==> src/rtl/mem_port_arbiter.sv <==
// mem_port_arbiter: shares one single-ported, multi-cycle memory between the
// fetch (I) and memory-stage (D) ports. D has priority unless I has already
// lost STARVE_MAX grants in a row. Each access is launched with a one-cycle
// memEn pulse and finished by memReady. A busy state that never sees memReady
// within TIMEOUT cycles parks the block in ERR until reset.
module mem_port_arbiter #(
    parameter int ADDR_W     = 16,
    parameter int DATA_W     = 16,
    parameter int STARVE_MAX = 3,
    parameter int TIMEOUT    = 32
) (
    input  logic              clk,
    input  logic              rst,
    input  logic              iReq,
    input  logic [ADDR_W-1:0] iAddr,
    output logic [DATA_W-1:0] iData,
    output logic              iDone,
    output logic              iStall,
    input  logic              dReq,
    input  logic              dWr,
    input  logic [ADDR_W-1:0] dAddr,
    input  logic [DATA_W-1:0] dWData,
    output logic [DATA_W-1:0] dRData,
    output logic              dDone,
    output logic              dStall,
    output logic              memEn,
    output logic              memWr,
    output logic [ADDR_W-1:0] memAddr,
    output logic [DATA_W-1:0] memWData,
    input  logic [DATA_W-1:0] memRData,
    input  logic              memReady,
    output logic              err
);

    localparam int SW = $clog2(STARVE_MAX + 1);
    localparam int WW = $clog2(TIMEOUT + 1);

    typedef enum logic [1:0] {IDLE, I_BUSY, D_BUSY, ERR} stateT;

    stateT         state, stateNext;
    logic [SW-1:0] starve;
    logic [WW-1:0] waitCnt;
    logic          grantI, grantD, finish, timeOut;

    assign iStall = iReq & ~iDone;
    assign dStall = dReq & ~dDone;

    // State register.
    always_ff @(posedge clk or negedge rst) begin
        if (!rst) state <= IDLE;
        else      state <= stateNext;
    end

    // Arbitration and busy-state sequencing. No grant is made while a done
    // pulse is out: the finishing requester still holds its req that cycle,
    // and this cycle is the mandatory turnaround between transactions.
    always_comb begin
        stateNext = state;
        grantI    = 1'b0;
        grantD    = 1'b0;
        finish    = 1'b0;
        timeOut   = 1'b0;
        case (state)
            IDLE: begin
                if (!(iDone || dDone)) begin
                    if (dReq && !(iReq && starve >= SW'(STARVE_MAX))) begin
                        grantD    = 1'b1;
                        stateNext = D_BUSY;
                    end else if (iReq) begin
                        grantI    = 1'b1;
                        stateNext = I_BUSY;
                    end
                end
            end
            I_BUSY, D_BUSY: begin
                // memReady takes precedence over a coincident timeout
                if (memReady) begin
                    finish    = 1'b1;
                    stateNext = IDLE;
                end else if (waitCnt == WW'(TIMEOUT - 1)) begin
                    timeOut   = 1'b1;
                    stateNext = ERR;
                end
            end
            ERR:     stateNext = ERR;
            default: stateNext = IDLE;
        endcase
    end

    // Memory command, returned data, done pulses and sticky error.
    always_ff @(posedge clk or negedge rst) begin
        if (!rst) begin
            memEn    <= 1'b0;
            memWr    <= 1'b0;
            memAddr  <= '0;
            memWData <= '0;
            iData    <= '0;
            dRData   <= '0;
            iDone    <= 1'b0;
            dDone    <= 1'b0;
            err      <= 1'b0;
        end else begin
            memEn <= grantI | grantD;
            iDone <= finish && (state == I_BUSY);
            dDone <= finish && (state == D_BUSY);
            if (grantD) begin
                memAddr  <= dAddr;
                memWData <= dWData;
                memWr    <= dWr;
            end else if (grantI) begin
                memAddr <= iAddr;
                memWr   <= 1'b0;
            end else if (finish) begin
                memWr <= 1'b0;
            end
            if (finish && state == I_BUSY)
                iData <= memRData;
            if (finish && state == D_BUSY && !memWr)
                dRData <= memRData;
            if (timeOut)
                err <= 1'b1;
        end
    end

    // Starvation count of D grants won while I waited, and busy-cycle timer.
    always_ff @(posedge clk or negedge rst) begin
        if (!rst) begin
            starve  <= '0;
            waitCnt <= '0;
        end else begin
            if (grantD) begin
                if (!iReq)                          starve <= '0;
                else if (starve < SW'(STARVE_MAX))  starve <= starve + SW'(1);
            end else if (grantI) begin
                starve <= '0;
            end
            if (grantI || grantD)
                waitCnt <= '0;
            else if ((state == I_BUSY || state == D_BUSY) && !memReady && !timeOut)
                waitCnt <= waitCnt + WW'(1);
        end
    end

endmodule
==> config.mk <==
export PLATFORM = asap7
export DESIGN_NAME = mem_port_arbiter
export DESIGN_NICKNAME = d
export VERILOG_FILES = /design/src/rtl/mem_port_arbiter.sv
export SDC_FILE = /design/constraint.sdc
export NUM_CORES = 1
export LEC_CHECK = 0
export BUFFER_PORTS_ARGS = -buffer_cell BUFx2_ASAP7_75t_R
export CAP_MARGIN = 20
export CORE_ASPECT_RATIO = 0.8
export CORE_MARGIN = 2
export CORE_UTILIZATION = 47
export CORNER = TC
export CTS_CLUSTER_DIAMETER = 40
export DETAILED_ROUTE_END_ITERATION = 10
export PLACE_DENSITY = 0.88
export SETUP_SLACK_MARGIN = 30.0
export SKIP_CTS_REPAIR_TIMING = 1
export SYNTH_ARGS = -nofsm -noshare
export SYNTH_HDL_FRONTEND = slang
export SYNTH_SLANG_ARGS = --single-unit
==> constraint.sdc <==
# times in ps, capacitances in fF
create_clock -name clk -period 240 [get_ports clk]
set_clock_uncertainty 15 [all_clocks]
set_input_delay 48 -clock clk [delete_from_list [all_inputs] [get_ports clk]]
set_output_delay 48 -clock clk [all_outputs]
set_load 5 [all_outputs]
==> results.toml, run 1 <==
[floorplanning]
initial_core_util = 0.486
core-area_um2 = 114
dieArea_um2 = 222
pin_count = 141
die_y_um = 13.7
rows = 35
die_w_um = 16.2

[power_and_ir_drop]
comb_power_share = 0.631
switching_share = 0.409
total_power_mw = 2.66
power_frac_seq = 0.270
intPower_mw = 1.57
power_leakage_nw = 67.6
ir_drop_v = 0.00757
p_per_area_mw_per_mm2 = 31000
p_clk_frac = 0.099
p_sw_mw = 1.09

[critical_path]
crit_path_start_kind = "register"
rrSetupSlack_ps = -23
path_class = "register to register"
cp_data_arrival_time_ps = 296
critPathCaptureType = "register"
required_ps = 273
cp_max_fo = 6

[routing]
m2_length_um = 497
wl_m3_um = 848
drcViolationCount = 0
wl_m4_um = 199
drt-total-wl_um = 1690
dr.pass1.iters = 4
ant_nets = 0
avgRoutedWirePerCell_um = 2.12
first_iter_violations = 119
vias = 5082
viasPerCell = 6.41

[placed_design]
io_buffers = 140
gp_congestion = 0.571
hpwl_um = 1130
place_ws_ps = -18.4

[clock_tree]
htreeDepth = 3
clock_sinks = 79
numCtsBuffers = 9
clk_latency_ps = 63
cts.path.max_buffers = 2
cts_tree = "done"
root_buffer = "BUFx4"
clk_pin_slew_ps = 26

[global_route]
grtUsageTotal = 0.0764
grt_pass1_wl_um = 2200
grt_pass1_vias = 4286
overflow = 0
grt_max_degree = 33

[timing]
max_slew_margin = 0.643
period_needed_ps = 263
tightest_slew_ps = 114
setup_viol = 73
rsz0062_at_grt = "yes"
hold_viol = 0
timing.fmax_mhz = 3800
final_max_slew_viol_count = 0
period_share = 1.10
fin_ws_ps = -23.1

[run]
max_cap_viol_count = 0

[final_layout]
syn_to_final_growth_pct = 54.5
drive_above_1_share = 0.490
nets = 788
fin_util = 0.751
num_antenna_cells = 0

[yosys]
syn_inst = 392
synth.area.top_cells = "DFFASRHQNx1 54%, AO21x1 11%, INVx1 5.8%"
ys_seq_area_frac = 0.539
yosysTopAreaCellShare = 0.539
ys_warn_count = 1
ys_ff_latch = 79
ys_types = 27
syn_avg_cell_area_um2 = 0.142
syn_area_um2 = 55.6
synth_largest_area_cell = "DFFASRHQNx1"

[worst_hold_path]
min_path_type = "input pin to register"

[outcome]
status = "finished with violations"
violations = "setup timing"
-- synth_stat cells (all sizes together) --
library cell	n
AO21	69
XNOR2	1
OA211	21
AND5	1
DFFASRHQN	79
NAND3	1
OAI21	3
OR2	20
NAND2	6
AND2	4
OA21	3
TIEHI	1
OR3	5
INV	75
AND3	22
AO221	1
BUF	24
AND4	1
NOR2	35
AOI21	1
OR4	18
NOR3	1
-- critical path: stages, from the launching register on --
cell and delay, ps:
DFFASRHQNx1 70, BUFx3 32, INVx2 11, AND4x2 57
BUFx6f 26, BUFx6f 16, AO21x1 18
-- stage by stage --
stage	hold slack [ps]	setup TNS, ps	std cells	area, µm²
floorplan	11.8	-561	470	59.6
global placement	48.4	-80.3	688	72.5
detailed placement	48.5	-138	688	72.5
CTS	-23.1	-361	704	74.3
global route	-0.760	-1245	793	85.8
finish	3.13	-867	793	85.8
-- sequential cells by signal, summed over array words and instances (netlist names) --
signal / count
dRData: 16
iData: 16
memAddr: 16
memWData: 16
waitCnt: 6
starve: 2
state: 2
dDone: 1
err: 1
iDone: 1
memEn: 1
memWr: 1
-- layout by cell type (no fill, tap or decap), types with 2 or more instances in the layout --
cell and instances:
BUFx3 125, BUFx2 106, DFFASRHQNx1 79, TIEHIx1 79, INVx1 72, AO21x1 68
BUFx6f 26, OA211x2 21, AND3x1 21, OR2x2 20, OR4x1 18, NOR2x2 18
NOR2x1 17, BUFx4 9, OR3x1 4, NAND2x1 4, BUFx12f 4, AND2x4 3
OA21x2 3, OAI21x1 3, NAND2x2 2, INVx5 2, BUFx10 2, INVx4 2
-- kinds of logic (layout without fill, tap and decap cells) --
logic type / count (synthesis) / after routing / synth area share
buffers and inverters: 99 / 352 / 0.0992
XOR/XNOR: 1 / 1 / 0.00289
other: 1 / 79 / 0.000787
AO/OA/AOI/OAI: 98 / 98 / 0.170
flip-flops: 79 / 79 / 0.539
AND/OR/NAND/NOR: 114 / 114 / 0.189
-- worst paths after layout --
| kind | cells past startpoint | end | start |
|---|---|---|---|
| max reg2reg | 6 | dRData[0] | state[1] |
| min | 3 | dRData[15] | memRData[15] |
| max | 6 | dRData[0] | state[1] |
| min reg2reg | 2 | err | err |
| min in group asynchronous | 3 | iData[4] | rst |
| max in group asynchronous | 3 | iData[3] | rst |
-- power groups by stage --
stage	registers (mW)	clock network [mW]	logic [mW]
after detailed placement	0.734	0	1.29
after global placement	0.730	0	1.27
after floorplan	0.725	0	0.978
after CTS	0.723	0.264	1.29
final	0.718	0.265	1.68
after global routing	0.727	0.278	1.73
-- metal layers --
metal  vias up  part of all wire  track usage
M1        1842                 -            -
M2        2643              0.29        0.149
M3         474              0.50        0.147
M4         123              0.12       0.0314
M5           0             0.082       0.0492
M6           0                 0            0
M7           -                 0            0
-- area by class of cell --
cell class                 count  area [µm²]
inverter                      75        3.38
timing repair buffer         261        23.5
clock inverter                 3       0.277
fill                         483        28.5
clock buffer                  13        1.57
multi-input combinational    213        21.6
tap                           70        2.04
tie                           79        3.46
sequential                    79        29.9
No activity file was read; power rests on OpenSTA's default activity.
==> run 2, diff against run 1 <==
Settings changed: CORE_ASPECT_RATIO 0.8 to 0.5.
==> run 2 against run 1 <==
Effect of this change:
- the flow still finishes with violations (setup timing)
- final cell count fell by 1.5%
- global-route usage fell by 0.43 points
- register-to-register slack improved by 6 ps
- wire length fell by 1.3%
- utilization rose by 1.9 points
- clock power fell by 5%
- sequential power barely moved
- maximum frequency rose by 0.68%
- via count rose by 0.59%
- non-clock buffer count rose by 3
- flip-flop and latch count did not move
- critical path depth fell by 3
- critical path type is now register to output port
==> results.toml, run 2 (synthesis results as in run 1) <==
[placed_design]
hpwl_um = 1070
gp_congestion = 0.561
io_buffers = 140
post_dp_cell_area_um2 = 71.9

[critical_path]
cp_max_fo = 3
required_ps = 177
critPathCaptureType = "output port"
slowest_stage = "DFFASRHQNx1"
rrSetupSlack_ps = -17
critPathMaxStageDelay_ps = 67
cp-startpoint = "dDone"
crit_path_start_kind = "register"
cp_data_arrival_time_ps = 198
r2r-start = "state[0]"
path_class = "register to output port"
worstPathCellList = "BUFx3, AND2x4, BUFx6f"

[routing]
ant_nets = 0
dr.pass1.iters = 4
avgRoutedWirePerCell_um = 2.13
drt-total-wl_um = 1660
viasPerCell = 6.55
drcViolationCount = 0
vias = 5112
first_iter_violations = 82
wl_m4_um = 236
wl_m3_um = 819
m2_length_um = 516

[clock_tree]
cts_tree = "done"
clk_pin_slew_ps = 25
htreeDepth = 3
clk_latency_ps = 64
cts.path.max_buffers = 2
numCtsBuffers = 9
clock_sinks = 79
root_buffer = "BUFx4"

[timing]
rsz0062_at_grt = "yes"
timing.fmax_mhz = 3830
tightest_slew_ps = 82.8
setup_viol = 64
period_needed_ps = 261
max_slew_margin = 0.741
fin_ws_ps = -21.3
hold_viol = 0
period_share = 1.09
final_max_slew_viol_count = 0

[global_route]
grt_max_degree = 26
grtUsageTotal = 0.0721
overflow = 0
grt_pass1_vias = 3968
grt_pass1_wl_um = 2090

[final_layout]
syn_to_final_growth_pct = 54.3
drive_above_1_share = 0.503
fin_util = 0.770
num_antenna_cells = 0
stdcell_area_um2 = 85.8
final_cell_mix = "129 x BUFx3, 106 x BUFx2, 79 x DFFASRHQNx1, 79 x TIEHIx1, 71 x INVx1"
nets = 792
layout_commonest_cell = "BUFx3"

[power_and_ir_drop]
p_per_area_mw_per_mm2 = 31100
power_leakage_nw = 67.8
ir_drop_v = 0.0111
total_power_mw = 2.67

[floorplanning]
die_w_um = 19.4
dieArea_um2 = 226
core-area_um2 = 111
die_y_um = 11.7
initial_core_util = 0.499
pin_count = 141
rows = 27

[outcome]
violations = "setup timing"
status = "finished with violations"

[run]
max_cap_viol_count = 0

[worst_hold_path]
min_path_type = "input pin to asynchronous set/reset pin"
[run 2: cell types whose count changed in the layout (fill, tap and decap cells not counted), sizes merged]
cell,previous run,this run
INV,78,79
AND2,4,5
BUF,274,276
[run 2: stage by stage]
| step | setup TNS, ps | std cells | hold WS, ps | setup slack [ps] |
|---|---|---|---|---|
| global route | -935 | 781 | 0.406 | -27.7 |
| finish | -530 | 781 | 4.01 | -21.3 |
| detailed placement | -219 | 671 | 51.7 | -10.3 |
| global placement | -61.2 | 671 | 51.5 | -4.26 |
| CTS | -518 | 687 | -20.4 | -28.6 |
| floorplan | -561 | 470 | 11.8 | -21.9 |
[run 2: layer usage]
layer  global-route usage  vias up  share of wire
M5                 0.0364        0          0.055
M1                      -     1851              -
M2                  0.151     2670           0.31
M7                      0        -              0
M3                  0.134      496           0.49
M4                 0.0350       95           0.14
M6                      0        0              0
[run 2: worst paths after layout]
| kind | endpoint | cells after the start |
|---|---|---|
| hold reg to reg | memWData[11] | 2 |
| min in group clk | iData[6] | 3 |
| hold / removal | iData[11] | 3 |
| max in group asynchronous | memWData[2] | 3 |
| setup reg to reg | memAddr[3] | 6 |
| setup / recovery | dStall | 3 |
[run 2: where the power goes]
group / switching (mW) / internal [mW]
registers: 0.0916 / 0.629
clock network: 0.139 / 0.114
logic: 0.862 / 0.830
total: 1.09 / 1.57
[run 2: area by class of cell]
cell class	instances	area [µm²]
tie cells	79	3.46
clock inverters	4	0.321
repair buffers	264	23.5
inverters	75	3.40
clock buffers	12	1.40
multi-input cells	214	22.2
well taps	54	1.57
flip-flops and latches	79	29.9
fillers	459	25.6
[run 2: critical path: cells and delay by family (launching register included)]
family	cells	cell delay, ps
buffers and inverters	2	47
flip-flops	1	67
AND/OR/NAND/NOR	1	19
==> run 3, diff against run 2 <==
Settings changed: REMOVE_ABC_BUFFERS set to 1.
==> run 3 against run 2 <==
Effect of this change:
- the run still ends with setup timing unresolved
- flip-flop and latch count stayed put
- die area stayed put
- combinational power hardly changed
- sequential power hardly changed
- final cell count is 0.64% lower
- maximum frequency is 0.68% lower
==> results.toml, run 3 (synthesis results as in run 1) <==
[outcome]
status = "finished with violations"
violations = "setup timing"

[timing]
timing.fmax_mhz = 3800
final_max_slew_viol_count = 0
setup_viol = 76
rsz0062_at_grt = "yes"
max_slew_margin = 0.786
setup-tns-final_ps = -865
fin_ws_ps = -23.1
period_needed_ps = 263
hold_viol = 0
period_share = 1.10
tightest_slew_ps = 68.6

[critical_path]
cp_data_arrival_time_ps = 293
crit_path_start_kind = "register"
critPathCaptureType = "register"
path_class = "register to register"
critPathMaxStageDelay_ps = 76
crit_family = "simple AND/OR/NAND/NOR gates"
crit_buf_inv = 1
cp_max_fo = 6
worstPathCellList = "BUFx3, XNOR2x2, OR3x2, NAND2x1, AND3x1"
required_ps = 270
slowest_stage = "DFFASRHQNx1"

[floorplanning]
initial_core_util = 0.499
core-area_um2 = 111
die_y_um = 11.7
rows = 27
die_w_um = 19.4
pin_count = 141
dieArea_um2 = 226

[clock_tree]
root_buffer = "BUFx4"
clk_latency_ps = 64
numCtsBuffers = 9
clk_pin_slew_ps = 25
clock_sinks = 79
htreeDepth = 3
cts_tree = "done"
cts.path.max_buffers = 2

[final_layout]
regArea_um2 = 29.9
num_antenna_cells = 0
fill_cells = 408
drive_above_1_share = 0.492
fin_util = 0.763
final_cell_mix = "135 x BUFx3, 105 x BUFx2, 79 x DFFASRHQNx1, 79 x TIEHIx1, 71 x INVx1"
multi_input_area_um2 = 21.5
syn_to_final_growth_pct = 53.0
layout_commonest_cell = "BUFx3"
nets = 788

[routing]
first_iter_violations = 139
avgRoutedWirePerCell_um = 2.25
dr.pass1.iters = 4
ant_nets = 0
viasPerCell = 6.70
drcViolationCount = 0
vias = 5197
drt-total-wl_um = 1750

[global_route]
grt_pass1_vias = 4110
grt_max_degree = 33
overflow = 0
grt_pass1_wl_um = 2120
grtUsageTotal = 0.0728

[placed_design]
hpwl_um = 1080
io_buffers = 140
gp_congestion = 0.576
place_ws_ps = -15.3

[worst_hold_path]
min_path_type = "input pin to register"

[power_and_ir_drop]
power_leakage_nw = 66.8
p_per_area_mw_per_mm2 = 31500
ir_drop_v = 0.0112

[run]
max_cap_viol_count = 0
run 3: path summary, 6_finish.rpt:
check | start | end | slack, ps | depth (start not counted)
max reg2reg | state[0] | waitCnt[3] | -23 | 5
min reg2reg | waitCnt[4] | waitCnt[4] | 53 | 2
min in group asynchronous | rst | dRData[7] | 5 | 3
max in group asynchronous | rst | state[1] | 170 | 3
max | state[0] | waitCnt[3] | -23 | 5
min | memRData[3] | dRData[3] | 4 | 3
run 3: routing by layer:
metal	share of wire	vias to the layer above	wire length [µm]	track usage
M1	-	1842	-	-
M2	0.29	2734	501	0.136
M3	0.53	491	920	0.152
M4	0.11	130	200	0.0286
M5	0.072	0	125	0.0398
M6	0	0	0	0
M7	0	-	0	0
run 3: power breakdown:
| group | leakage [nW] | switching [mW] | internal [mW] | total [mW] |
|---|---|---|---|---|
| registers | 13.5 | 0.0913 | 0.629 | 0.720 |
| clock network | 2.85 | 0.130 | 0.168 | 0.298 |
| logic | 50.4 | 0.859 | 0.803 | 1.66 |
run 3: worst min-delay path: stages:
cell and delay (ps):
BUFx2 15, BUFx2 18, AO21x1 19
run 3: final cells by class:
cell class                      count  share of cell area
Multi-Input combinational cell    213               0.254
Inverter                           75              0.0395
Sequential cell                    79               0.352
Tap cell                           54              0.0185
Tie cell                           79              0.0407
Timing Repair Buffer              261               0.271
Clock buffer                       15              0.0249
run 3: per-stage QoR:
step                      cells  hold slack [ps]  power, mW  area (µm²)
after detailed placement    667             47.7       2.00        71.4
after CTS                   682            -23.9       2.29        73.5
after global placement      667             46.3       1.98        71.4
after global routing        776             2.31       2.75        85.0
after floorplan             446             11.8       1.62        56.8
final                       776             4.32       2.68        85.0
